$ cat src/rtl/alu_op_scheduler.sv
// alu_op_scheduler: arbitrates two command requesters onto four registered ALU units and returns one result per command.
// Latency: accept at edge 0, unit enable in cycle 1, result capture at edge 2, RSP_VALID from cycle 3.
// Backpressure: RSP_READY low holds the response indefinitely; no new command is accepted until it is consumed.
//
// Ports:
//   CLK, RST                      - clock and synchronous active-high reset
//   REQx_VALID/READY/A/B/OP       - command channels of requesters 0 and 1 (OP[3:2] unit, OP[1:0] function)
//   A, B, ALU_FUNC                - shared operands and function code, held from the last accepted command
//   *_Enable                      - one-hot unit enables, high only in the issue cycle
//   *_OUT, *_Flag                 - registered results and valid flags from the units
//   RSP_VALID/READY/ID/DATA/ERR   - response channel back to the winning requester
//
// Build option: define ALU_SCHED_FIXED_PRIO_EN for fixed priority (port 0 wins contention);
// default build is round-robin.
module alu_op_scheduler #(
  parameter int IN_DATA_WIDTH  = 16,
  parameter int OUT_DATA_WIDTH = 16
) (
  input  logic                      CLK,
  input  logic                      RST,
  input  logic                      REQ0_VALID,
  output logic                      REQ0_READY,
  input  logic [IN_DATA_WIDTH-1:0]  REQ0_A,
  input  logic [IN_DATA_WIDTH-1:0]  REQ0_B,
  input  logic [3:0]                REQ0_OP,
  input  logic                      REQ1_VALID,
  output logic                      REQ1_READY,
  input  logic [IN_DATA_WIDTH-1:0]  REQ1_A,
  input  logic [IN_DATA_WIDTH-1:0]  REQ1_B,
  input  logic [3:0]                REQ1_OP,
  output logic [IN_DATA_WIDTH-1:0]  A,
  output logic [IN_DATA_WIDTH-1:0]  B,
  output logic [1:0]                ALU_FUNC,
  output logic                      Arith_Enable,
  output logic                      Logic_Enable,
  output logic                      CMP_Enable,
  output logic                      SHIFT_Enable,
  input  logic [OUT_DATA_WIDTH-1:0] Arith_OUT,
  input  logic [OUT_DATA_WIDTH-1:0] Logic_OUT,
  input  logic [OUT_DATA_WIDTH-1:0] CMP_OUT,
  input  logic [OUT_DATA_WIDTH-1:0] SHIFT_OUT,
  input  logic                      Arith_Flag,
  input  logic                      Logic_Flag,
  input  logic                      CMP_Flag,
  input  logic                      SHIFT_Flag,
  output logic                      RSP_VALID,
  input  logic                      RSP_READY,
  output logic                      RSP_ID,
  output logic [OUT_DATA_WIDTH-1:0] RSP_DATA,
  output logic                      RSP_ERR
);

  typedef enum logic [1:0] {
    S_IDLE  = 2'd0,
    S_ISSUE = 2'd1,
    S_WAIT  = 2'd2,
    S_RESP  = 2'd3
  } state_t;

  state_t                    state_q;
  logic [IN_DATA_WIDTH-1:0]  a_q, b_q;
  logic [1:0]                func_q;
  logic [1:0]                unit_q;
  logic                      id_q;
  logic                      rsp_vld_q;
  logic [OUT_DATA_WIDTH-1:0] rsp_data_q;
  logic                      rsp_err_q;
`ifndef ALU_SCHED_FIXED_PRIO_EN
  logic                      last_grant_q;
`endif

  logic                      grant0, grant1;
  logic                      issue;
  logic [OUT_DATA_WIDTH-1:0] sel_out;
  logic                      sel_flag;

  // Grant is combinational so READY rises in the same cycle as VALID.
  // Gated by RST so nothing is accepted on a reset edge.
  always_comb begin
    grant0 = 1'b0;
    grant1 = 1'b0;
    if (state_q == S_IDLE && !RST) begin
      if (REQ0_VALID && REQ1_VALID) begin
`ifdef ALU_SCHED_FIXED_PRIO_EN
        grant0 = 1'b1;
`else
        // The port that did not win last time gets this one.
        grant0 = last_grant_q;
        grant1 = ~last_grant_q;
`endif
      end else begin
        grant0 = REQ0_VALID;
        grant1 = REQ1_VALID;
      end
    end
  end

  assign REQ0_READY = grant0;
  assign REQ1_READY = grant1;

  // Enables are a decode of the latched unit select, live only in ISSUE.
  assign issue        = (state_q == S_ISSUE) && !RST;
  assign Arith_Enable = issue && (unit_q == 2'b00);
  assign Logic_Enable = issue && (unit_q == 2'b01);
  assign CMP_Enable   = issue && (unit_q == 2'b10);
  assign SHIFT_Enable = issue && (unit_q == 2'b11);

  always_comb begin
    sel_out  = Arith_OUT;
    sel_flag = Arith_Flag;
    case (unit_q)
      2'b00:   begin sel_out = Arith_OUT; sel_flag = Arith_Flag; end
      2'b01:   begin sel_out = Logic_OUT; sel_flag = Logic_Flag; end
      2'b10:   begin sel_out = CMP_OUT;   sel_flag = CMP_Flag;   end
      default: begin sel_out = SHIFT_OUT; sel_flag = SHIFT_Flag; end
    endcase
  end

  always_ff @(posedge CLK) begin
    if (RST) begin
      state_q      <= S_IDLE;
      a_q          <= '0;
      b_q          <= '0;
      func_q       <= '0;
      unit_q       <= '0;
      id_q         <= 1'b0;
      rsp_vld_q    <= 1'b0;
      rsp_data_q   <= '0;
      rsp_err_q    <= 1'b0;
`ifndef ALU_SCHED_FIXED_PRIO_EN
      last_grant_q <= 1'b1;
`endif
    end else begin
      case (state_q)
        S_IDLE: begin
          if (grant0 || grant1) begin
            a_q     <= grant1 ? REQ1_A : REQ0_A;
            b_q     <= grant1 ? REQ1_B : REQ0_B;
            func_q  <= grant1 ? REQ1_OP[1:0] : REQ0_OP[1:0];
            unit_q  <= grant1 ? REQ1_OP[3:2] : REQ0_OP[3:2];
            id_q    <= grant1;
`ifndef ALU_SCHED_FIXED_PRIO_EN
            last_grant_q <= grant1;
`endif
            state_q <= S_ISSUE;
          end
        end
        S_ISSUE: state_q <= S_WAIT;
        S_WAIT: begin
          // Unit registered its result at the end of ISSUE; take it now.
          rsp_data_q <= sel_flag ? sel_out : '0;
          rsp_err_q  <= ~sel_flag;
          rsp_vld_q  <= 1'b1;
          state_q    <= S_RESP;
        end
        default: begin
          if (RSP_READY) begin
            rsp_vld_q <= 1'b0;
            state_q   <= S_IDLE;
          end
        end
      endcase
    end
  end

  assign A         = a_q;
  assign B         = b_q;
  assign ALU_FUNC  = func_q;
  assign RSP_VALID = rsp_vld_q;
  assign RSP_ID    = id_q;
  assign RSP_DATA  = rsp_data_q;
  assign RSP_ERR   = rsp_err_q;

endmodule

$ cat config.mk
export PLATFORM = asap7
export DESIGN_NAME = alu_op_scheduler
export DESIGN_NICKNAME = d
export VERILOG_FILES = /design/src/rtl/alu_op_scheduler.sv
export SDC_FILE = /design/constraint.sdc
export NUM_CORES = 1
export LEC_CHECK = 0
export ABC_AREA = 1
export BUFFER_PORTS_ARGS = -buffer_cell BUFx2_ASAP7_75t_R
export CAP_MARGIN = 20
export CORE_ASPECT_RATIO = 1.4
export CORE_UTILIZATION = 25
export CORNER = BC
export DETAILED_ROUTE_END_ITERATION = 12
export GPL_TIMING_DRIVEN = 1
export SLEW_MARGIN = 25
export SYNTH_ARGS = -nofsm -noshare
export SYNTH_HDL_FRONTEND = slang
export SYNTH_SLANG_ARGS = --single-unit
$ cat constraint.sdc
# times in ps, capacitances in fF
create_clock -name CLK -period 250 [get_ports CLK]
set_input_delay 50 -clock CLK [delete_from_list [all_inputs] [get_ports CLK]]
set_output_delay 50 -clock CLK [all_outputs]
set_load 2 [all_outputs]
# ---- Word-level counts from Yosys, hierarchy flattened
# Cells that the tools add are included.
dict set report totals {
  wordCells 52
  ff_bits 58
}
dict set report classes {
  mux 16
  n_eq_ne 6
  bitwise_logic 3
  n_reduce_logical 17
}
# operator count
set ops {}
lappend ops {{16-bit 2-to-1 mux} 3}
lappend ops {{16-bit case mux with 3 select lines} 1}
lappend ops {{2-bit 2-to-1 mux} 4}
lappend ops {{1-bit logical AND} 7}
lappend ops {{2-bit == test (second input constant)} 3}
lappend ops {{2-bit case mux with 3 select lines} 1}
lappend ops {{2-bit AND reduction} 3}
lappend ops {{1-bit 2-to-1 mux} 5}
lappend ops {{2-bit by 1-bit == test with 1-bit output (second input constant)} 2}
lappend ops {{2-bit zero test} 2}
lappend ops {{4-bit nonzero test} 1}
lappend ops {{1-bit inverter} 3}
lappend ops {{1-bit case mux with 3 select lines} 1}
lappend ops {{2-bit by 1-bit != test with 1-bit output (second input constant)} 1}
lappend ops {{1-bit case mux with 2 select lines} 1}
lappend ops {{2-bit nonzero test} 1}
lappend ops {{2-bit OR reduction} 1}
lappend ops {{1-bit zero test} 1}
lappend ops {{1-bit logical OR} 1}

# ---- Longest topological paths before layout
# Gate-level depths: netlist (run 1).
dict set report depth {
  depth_word 6
  depth_mapped 9
}

# ---- Worst setup path after synthesis (run 1)
# No wires, ideal clock.
dict set report synth_path {
  kind {input-to-output}
  startpoint {input REQ0_VALID}
  endpoint {output REQ1_READY}
  setup_slack_ps 61.5
  stages 6
  path_buffers 1
  arrival_ps 138.5
  cell_sequence {INVx1 -> OAI21x1 -> BUFx6f -> INVx2 -> NAND2x1 -> INVx1}
}
dict set report synth_via {
  elab_chain_len 3
}
# element line_no
set synth_rtl {}
lappend synth_rtl {{from (decl)} 21} ;# input logic REQ0_VALID,
lappend synth_rtl {{1-bit logical AND} 83} ;# if (REQ0_VALID && REQ1_VALID) begin
lappend synth_rtl {{1-bit 2-to-1 mux} 83}
lappend synth_rtl {{1-bit 2-to-1 mux} 82} ;# if (state_q == S_IDLE && !RST) begin
lappend synth_rtl {{to (decl)} 27} ;# output logic REQ1_READY,
# Every way passes these cells.

# ---- Worst setup path after layout (run 1)
dict set report layout_path {
  startpoint {register unit_q[0]}
  endpoint {output Arith_Enable}
}
dict set report layout_via {
  elab_chain_len 2
}
# element line_no
set layout_rtl {}
lappend layout_rtl {{from (decl)} 63} ;# logic [1:0] unit_q;
lappend layout_rtl {{from (signal assigned)} 140} ;# unit_q <= grant1 ? REQ1_OP[3:2] : REQ0_OP[3:2];
lappend layout_rtl {{2-bit zero test} 103} ;# assign Arith_Enable = issue && (unit_q == 2'b00);
lappend layout_rtl {{1-bit logical AND} 103}
lappend layout_rtl {{to (decl)} 34} ;# output logic Arith_Enable,
# Every way passes these cells.

==> impl_metrics.tcl, run 1 <==
set metrics [dict create \
    hpwl_microns 1380 \
    cts.path.max_buffers 2 \
    avgSynthCellArea_sq_um 0.116 \
    fmax_mhz 4120 \
    yosys_warnings 1 \
    wl_per_cell_microns 1.91 \
    cts_max_level 3 \
    cp_data_arrival_time_ps 193 \
    rr_endpoint "unit_q[0]" \
    final.min_clock_period_ps 243 \
    vias 5041 \
    tns_ps 0 \
    highest_layer "M5" \
    ys_seq_area_frac 0.266 \
    critPathMaxFanout 9 \
    grt_pass1_vias 5248 \
    synthSimpleGateAreaFrac 0.254 \
    fin_skew_ps 2.22 \
    drive_above_1_share 0.362 \
    num_antenna_cells 0 \
    start_util 0.254 \
    grt_usage 0.0659 \
    timing.rr.start "last_grant_q" \
    r2r_cells 6 \
    worstMarginPinSlew_ps 144 \
    multi_input_area_sq_um 36.8 \
    slew_viol_final 0 \
    cts_tree "done" \
    fill_cells 1318 \
    max_slew_margin 0.549 \
    status "finished clean" \
    route.m3.wl_microns 805 \
    grt_pass1_wl_microns 2630 \
    dieArea_sq_um 323 \
    antenna_left 0 \
    critPathKind "flip-flop to output pin" \
    cts_num_sinks 58 \
    drcViolationCount 0 \
    synth_comb_area_leader "compound AO/OA/AOI/OAI gates" \
    leakage_nw 47.0 \
    period_share 0.971 \
    clock_latency_ps 47 \
    required_ps 200 \
    grt_max_degree 55 \
    ys_types 23 \
    hp-class "primary input to flip-flop" \
    drtPass1Iterations 4 \
    synth_compound_area_frac 0.324 \
    io_pins 204 \
    cts_buffers 9 \
    drt_iter0_drc 32 \
    synth_fp_nets 694 \
    avgViaCountPerCell 5.65 \
    postCtsSetupRepairBufs 0 \
    gr-total-overflow 0 \
    core_area_sq_um 250 \
    synth_seq_cells 58 \
    root_buffer "BUFx4" \
    hold_violations 0 \
    setup_viol 0 \
    clkTransAtPathRegs_ps 17 \
    fin_util 0.332 \
    fp-row-count 69 \
    ir_worst_vdd_v 0.00458 \
    postSynthCellCount 549 \
    synth_fa_ha_area_frac 0 \
    wl_m2_microns 589 \
    power_density_nw_per_um2 15600 \
    areaGrowthSynthToFinish_pct 30.9 \
    holdPathStages 3 \
    dr_wl_m4_microns 113 \
    r2r_setup_slack_ps 53 \
    syn_area_sq_um 63.6 \
    die_w_microns 15.5 \
    cap_violations 0 \
    holdCritStartpoint "RSP_READY" \
    endpoint_kind "output pin" \
    hold_end "RSP_VALID" \
    portBuffers 203 \
    layout.area.seq_sq_um 16.9 \
    cp-start-kind "flip-flop" \
    wl_microns 1710 \
    nets 895 \
    synth_xor_area_frac 0 \
    rsz0062_at_grt "no" \
    dieHeight_microns 20.9 \
    gp_congestion 0.601 \
]
==> cell families after synthesis <==
logic type	after synthesis
compound gates	170
buf+inv	176
flops	58
simple gates	145
==> through the flow <==
step | hold slack (ps) | instance area [sq um] | std cells | total power [mW] | setup slack [ps]
after floorplan | 39.0 | 63.6 | 549 | 0.855 | 61.5
after global placement | 40.8 | 81.2 | 877 | 0.979 | 52.2
after detailed placement | 40.8 | 81.2 | 877 | 0.980 | 51.5
after CTS | 23.0 | 83.2 | 893 | 1.31 | 1.40
after global routing | 23.3 | 83.3 | 893 | 1.35 | 1.77
final | 24.9 | 83.3 | 893 | 1.30 | 7.24
==> placed cells by master (no fill, tap or decap), types with 2 or more instances in the layout <==
cell type | synthesis | final
NOR3x1 | 38 | 38
OA211x2 | 2 | 2
DFFHQNx1 | 58 | 58
AO21x1 | 3 | 3
AOI21x1 | 95 | 95
BUFx2 | 10 | 203
BUFx4 | 0 | 9
AOI22x1 | 28 | 28
BUFx3 | 13 | 15
INVx2 | 3 | 3
OAI21x1 | 40 | 40
NOR2x1 | 8 | 7
AND3x1 | 2 | 2
INVx5 | 0 | 2
INVx3 | 2 | 4
INVx1 | 135 | 135
NAND2x1 | 75 | 75
NAND2x2 | 12 | 12
AND2x2 | 10 | 10
BUFx6f | 7 | 7
==> synthesized netlist by cell type, drive strengths merged <==
cell type | number | share of area
NOR2 | 8 | 0.011
AND3 | 2 | 0.0027
AO21 | 3 | 0.0041
DFFHQN | 58 | 0.27
INV | 141 | 0.10
OA21 | 1 | 0.0016
AOI22 | 28 | 0.064
AOI21 | 95 | 0.17
AND2 | 10 | 0.014
BUF | 35 | 0.057
NAND2 | 87 | 0.13
AOI211 | 1 | 0.0027
OA211 | 2 | 0.0037
NOR3 | 38 | 0.096
OAI21 | 40 | 0.073
==> layout make-up <==
type,count,share of cell area
Multi-Input combinational cell,315,0.442
Timing Repair Buffer,225,0.206
Sequential cell,58,0.203
Inverter,141,0.0762
Tap cell,138,0.0483
Clock buffer,12,0.0205
Clock inverter,4,0.00420
==> per-layer routing <==
| layer | vias up | global-route usage |
|---|---|---|
| M4 | 162 | 0.0228 |
| M6 | 0 | 0 |
| M2 | 2505 | 0.122 |
| M7 | - | 0 |
| M5 | 0 | 0.0511 |
| M3 | 257 | 0.129 |
| M1 | 2117 | - |
==> worst max-delay path: stages (launching register included) <==
cell and delay [ps]:
DFFHQNx1 64, AND2x2 41, AND2x2 22, BUFx2 15
==> flip-flops by register name, summed over array words and instances, names as in the netlist <==
signal	flops
last_grant_q	1
B	16
RSP_ID	1
RSP_ERR	1
A	16
RSP_DATA	16
state_q	2
RSP_VALID	1
unit_q	2
ALU_FUNC	2
==> worst max-delay path by stage <==
stage / startpoint / endpoint / slack, ps / depth (start not counted)
after floorplan: REQ0_VALID / REQ1_READY / 61 / 6
after global placement: REQ0_VALID / B[11] / 52 / 7
after detailed placement: REQ0_VALID / B[8] / 51 / 7
after CTS: unit_q[0] / Logic_Enable / 1 / 3
after global routing: unit_q[0] / Arith_Enable / 2 / 3
final: unit_q[0] / Arith_Enable / 7 / 3
==> repair_timing <==
| item | in CTS | in global routing |
|---|---|---|
| endpoints found under the setup margin | 0 | 1 |
| hold endpoints to repair | 0 | 0 |
| hold buffers | 0 | 0 |
| resized for setup | 0 | 1 |
==> report_power, final <==
group / internal, mW / switching (mW)
clock network: 0.186 / 0.154
logic: 0.191 / 0.342
registers: 0.409 / 0.0176
No activity file was read; power rests on OpenSTA's default activity.
==> run 2: changes to the inputs <==
==> constraint.sdc (replaced) <==
# times in ps, capacitances in fF
create_clock -name CLK -period 290 [get_ports CLK]
set_input_delay 58 -clock CLK [delete_from_list [all_inputs] [get_ports CLK]]
set_output_delay 58 -clock CLK [all_outputs]
set_load 2 [all_outputs]
==> run 2 against run 1 <==
Routed wire length fell by 1.7%. First-iteration DRC count grew 47%. Setup slack better by 23 ps. Power is 14% lower. Clock power decreased by 14%. Sequential cell count unchanged. Non-clock buffer count is 4 lower. Sequential share of layout area rose by 0.14 points. Via count increased by 0.54%. Critical endpoint is now SHIFT_Enable. Largest cell class unchanged.
==> impl_metrics.tcl, run 2 (synthesis results as in run 1) <==
set metrics [dict create \
    fp-row-count 69 \
    place_inst 873 \
    cts_max_level 3 \
    areaGrowthSynthToFinish_pct 30.0 \
    wl_per_cell_microns 1.89 \
    final_cells 889 \
    power_mw 1.12 \
    dieHeight_microns 20.9 \
    cts.path.max_buffers 2 \
    die_w_microns 15.5 \
    cts-resized-gates 0 \
    fin_skew_ps 2.79 \
    nets 891 \
    cap_violations 0 \
    holdPathStages 3 \
    drcViolationCount 0 \
    worstMarginPinSlew_ps 169 \
    wl_microns 1680 \
    drive_above_1_share 0.357 \
    grt_pass1_wl_microns 2610 \
    start_util 0.254 \
    status "finished clean" \
    critPathKind "flip-flop to output pin" \
    period_share 0.896 \
    cp_data_arrival_time_ps 202 \
    tns_ps 0 \
    dieArea_sq_um 323 \
    endpoint_kind "output pin" \
    clkTransAtPathRegs_ps 16 \
    r2r_cells 7 \
    root_buffer "BUFx4" \
    final_common_cell "BUFx2" \
    rsz0062_at_grt "no" \
    io_pins 204 \
    cts_tree "done" \
    ir_worst_vdd_v 0.00285 \
    fmax_mhz 3850 \
    required_ps 232 \
    power_density_nw_per_um2 13500 \
    avgViaCountPerCell 5.70 \
    antenna_left 0 \
    cts_buffers 9 \
    max_slew_margin 0.472 \
    postCtsSetupRepairBufs 0 \
    grt_usage 0.0649 \
    gr-total-overflow 0 \
    drtPass1Iterations 4 \
    vias 5068 \
    final_cell_mix "BUFx2, INVx1, AOI21x1, NAND2x1, DFFHQNx1" \
    final.min_clock_period_ps 260 \
    gp_congestion 0.594 \
    cp-start-kind "flip-flop" \
    grt_pass1_vias 5269 \
    hpwl_microns 1360 \
    num_antenna_cells 0 \
    critPathMaxFanout 8 \
    ctsHoldBuffers 0 \
    hold_violations 0 \
    portBuffers 203 \
    grt_max_degree 55 \
    r2r_setup_slack_ps 65 \
    drt_iter0_drc 47 \
    leakage_nw 46.4 \
    core_area_sq_um 250 \
    cts_num_sinks 58 \
    setup_viol 0 \
    hp-class "primary input to flip-flop" \
    slew_viol_final 0 \
    clock_latency_ps 47 \
]
[run 2: changes by cell type in the layout (fill, tap and decap cells not counted)]
cell,delta
BUFx6f,-3
NOR2x1,+1
NOR2x2,-1
INVx5,-2
BUFx3,-1
BUFx4f,+2
[run 2: final cells by class]
class | count | area [sq um]
Fill cell | 1292 | 168
Multi-Input combinational cell | 315 | 36.8
Sequential cell | 58 | 16.9
Timing Repair Buffer | 221 | 16.6
Inverter | 141 | 6.34
Tap cell | 138 | 4.02
Clock buffer | 14 | 1.94
Clock inverter | 2 | 0.146
[run 2: path summary, 6_finish.rpt]
path | startpoint | endpoint
worst max register to register | state_q[1] | unit_q[0]
worst min-delay path | RSP_READY | RSP_VALID
worst min register to register | RSP_ERR | RSP_ERR
worst max-delay path | unit_q[0] | SHIFT_Enable
[run 2: critical path, stage by stage (launching register included)]
cell	delay (ps)
DFFHQNx1	64
NOR2x1	47
AND2x2	27
BUFx2	16
[run 2: metrics by stage]
step / hold slack [ps] / area [sq um] / setup slack, ps / utilization
after floorplan: 39.0 / 63.6 / 85.5 / -
after global placement: 41.6 / 80.6 / 62.8 / 0.322
after detailed placement: 41.0 / 80.6 / 68.7 / 0.322
after CTS: 31.3 / 82.7 / 26.5 / 0.330
after global routing: 31.1 / 82.7 / 21.5 / 0.330
final: 33.6 / 82.7 / 30.1 / 0.330
[run 2: layer usage]
layer,up-vias,share of wire,track usage,wire (microns)
M4,168,0.067,0.0229,113
M7,-,0,0,0
M1,2109,-,-,-
M3,271,0.47,0.128,782
M5,2,0.11,0.0444,182
M6,0,0,0,0
M2,2518,0.36,0.123,604
[run 2: where the power goes]
group          internal [mW]  switching, mW
Sequential             0.353         0.0140
Combinational          0.163          0.293
Clock                  0.171          0.123
Total                  0.687          0.430
==> run 3: changes to the inputs <==
--- a/config.mk
+++ b/config.mk
@@ -8,11 +8,14 @@
 export ABC_AREA = 1
 export BUFFER_PORTS_ARGS = -buffer_cell BUFx2_ASAP7_75t_R
 export CAP_MARGIN = 20
+export CELL_PAD_IN_SITES_DETAIL_PLACEMENT = 1
+export CELL_PAD_IN_SITES_GLOBAL_PLACEMENT = 1
 export CORE_ASPECT_RATIO = 1.4
 export CORE_UTILIZATION = 25
 export CORNER = BC
 export DETAILED_ROUTE_END_ITERATION = 12
 export GPL_TIMING_DRIVEN = 1
+export PLACE_DENSITY_LB_ADDON = 0.1
 export SLEW_MARGIN = 25
 export SYNTH_ARGS = -nofsm -noshare
 export SYNTH_HDL_FRONTEND = slang
==> constraint.sdc (replaced) <==
# times in ps, capacitances in fF
create_clock -name CLK -period 300 [get_ports CLK]
set_input_delay 60 -clock CLK [delete_from_list [all_inputs] [get_ports CLK]]
set_output_delay 60 -clock CLK [all_outputs]
set_load 2 [all_outputs]
==> run 3 against run 2 <==
Sequential share of layout area up 0.15 points. Via count is 0.14% higher. Power is 5.9% lower. Largest power group unchanged. Global-route usage up 0.63 points. Largest cell class unchanged. Hold slack gained 1.7 ps. Core utilization fell by 0.24 points. First-iteration DRC count up 34%. Final cell count shrank 0.22%. Critical path type unchanged. Routed wire length increased by 9.7%.
==> impl_metrics.tcl, run 3 (synthesis results as in run 1) <==
set metrics [dict create \
    status "finished clean" \
    drt_iter0_drc 63 \
    core_area_sq_um 250 \
    tns_ps 0 \
    hold_violations 0 \
    cts_max_level 3 \
    final_cell_mix "BUFx2, INVx1, AOI21x1, NAND2x1, DFFHQNx1" \
    drtPass1Iterations 4 \
    critPathKind "flip-flop to output pin" \
    die_w_microns 15.5 \
    critPathMaxStageDelay_ps 67 \
    fill_cells 1582 \
    endpoint_kind "output pin" \
    cp_data_arrival_time_ps 185 \
    cts.path.max_buffers 2 \
    final_common_cell "BUFx2" \
    setup_viol 0 \
    root_buffer "BUFx4" \
    grt_pass1_wl_microns 2860 \
    avgViaCountPerCell 5.72 \
    grt_max_degree 55 \
    m4_usage 0.0246 \
    ir_worst_vdd_v 0.00261 \
    cts_buffers 9 \
    clkTransAtPathRegs_ps 18 \
    setup_ws_ps 55.2 \
    vias 5075 \
    clock_latency_ps 47 \
    slowest_stage "DFFHQNx1" \
    grt_usage 0.0712 \
    num_antenna_cells 0 \
    hp-class "primary input to flip-flop" \
    hold_ws_ps 35.3 \
    gr-total-overflow 0 \
    dieHeight_microns 20.9 \
    top_usage_layer "M3" \
    grtUsagem3 0.141 \
    rsz0062_at_grt "no" \
    io_pins 204 \
    fmax_mhz 4090 \
    worstMarginPinSlew_ps 140 \
    final.min_clock_period_ps 245 \
    cts_tree "done" \
    fin_util 0.328 \
    cts_num_sinks 58 \
    period_share 0.816 \
    portBuffers 203 \
    antenna_left 0 \
    dieArea_sq_um 323 \
    gp_congestion 0.539 \
    critPathMaxFanout 8 \
    cap_violations 0 \
    fp-row-count 69 \
    crit_chain "INVx3 -> NOR2x1 -> AND2x2 -> BUFx2" \
    cp-start-kind "flip-flop" \
    fin_skew_ps 3.54 \
    nets 889 \
    slew_viol_final 0 \
    cts-resized-gates 0 \
    start_util 0.254 \
    wl_microns 1840 \
    areaGrowthSynthToFinish_pct 29.1 \
    postCtsSetupRepairBufs 0 \
    wl_per_cell_microns 2.08 \
    grt_pass1_vias 5671 \
    power_density_nw_per_um2 12800 \
    drive_above_1_share 0.355 \
    required_ps 240 \
    drcViolationCount 0 \
    grt_util_m2 0.138 \
    pre_cts_ws_ps 71.3 \
    max_slew_margin 0.561 \
    ctsHoldBuffers 0 \
    hpwl_microns 1470 \
    leakage_nw 45.6 \
]
-- run 3: cell types whose count changed in the layout (fill, tap and decap cells not counted) --
cell,previous run,this run
BUFx4f,3,2
BUFx3,14,15
BUFx12,1,2
INVx3,4,5
BUFx24,1,0
BUFx6f,4,1
-- run 3: cell type report --
type                            count  area (sq um)  area share
Clock inverter                      3         0.219     0.00266
Multi-Input combinational cell    315          36.8       0.448
Sequential cell                    58          16.9       0.206
Tap cell                          138          4.02      0.0490
Timing Repair Buffer              219          16.3       0.198
Inverter                          141          6.34      0.0772
Clock buffer                       13          1.62      0.0197
-- run 3: worst max-delay path: cells and delay by family (launching register included) --
kind,cells,cell delay (ps)
and+or+nand+nor,2,32
buffers and inverters,2,37
DFF,1,67
-- run 3: layer usage --
layer	share of wire	routed length [microns]
M2	0.37	674
M3	0.47	866
M4	0.062	114
M5	0.10	188
M6	0	0
M7	0	0
-- run 3: report_power, final --
part	internal [mW]	switching, mW
registers	0.341	0.0154
logic	0.152	0.284
clock network	0.137	0.122
total	0.631	0.421
-- run 3: through the flow --
step	cells	total power, mW	area (sq um)
final	887	1.05	82.1
after detailed placement	871	0.811	80.3
after floorplan	549	0.713	63.6
after global placement	871	0.809	80.3
after global routing	887	1.09	82.1
after CTS	887	1.07	82.1
-- run 3: path summary, 6_finish.rpt --
kind,start,end,slack [ps],cells past startpoint
max,unit_q[1],Logic_Enable,55,4
min,RSP_READY,RSP_VALID,35,3
max reg2reg,state_q[1],A[3],81,7
min reg2reg,RSP_ERR,RSP_ERR,41,1
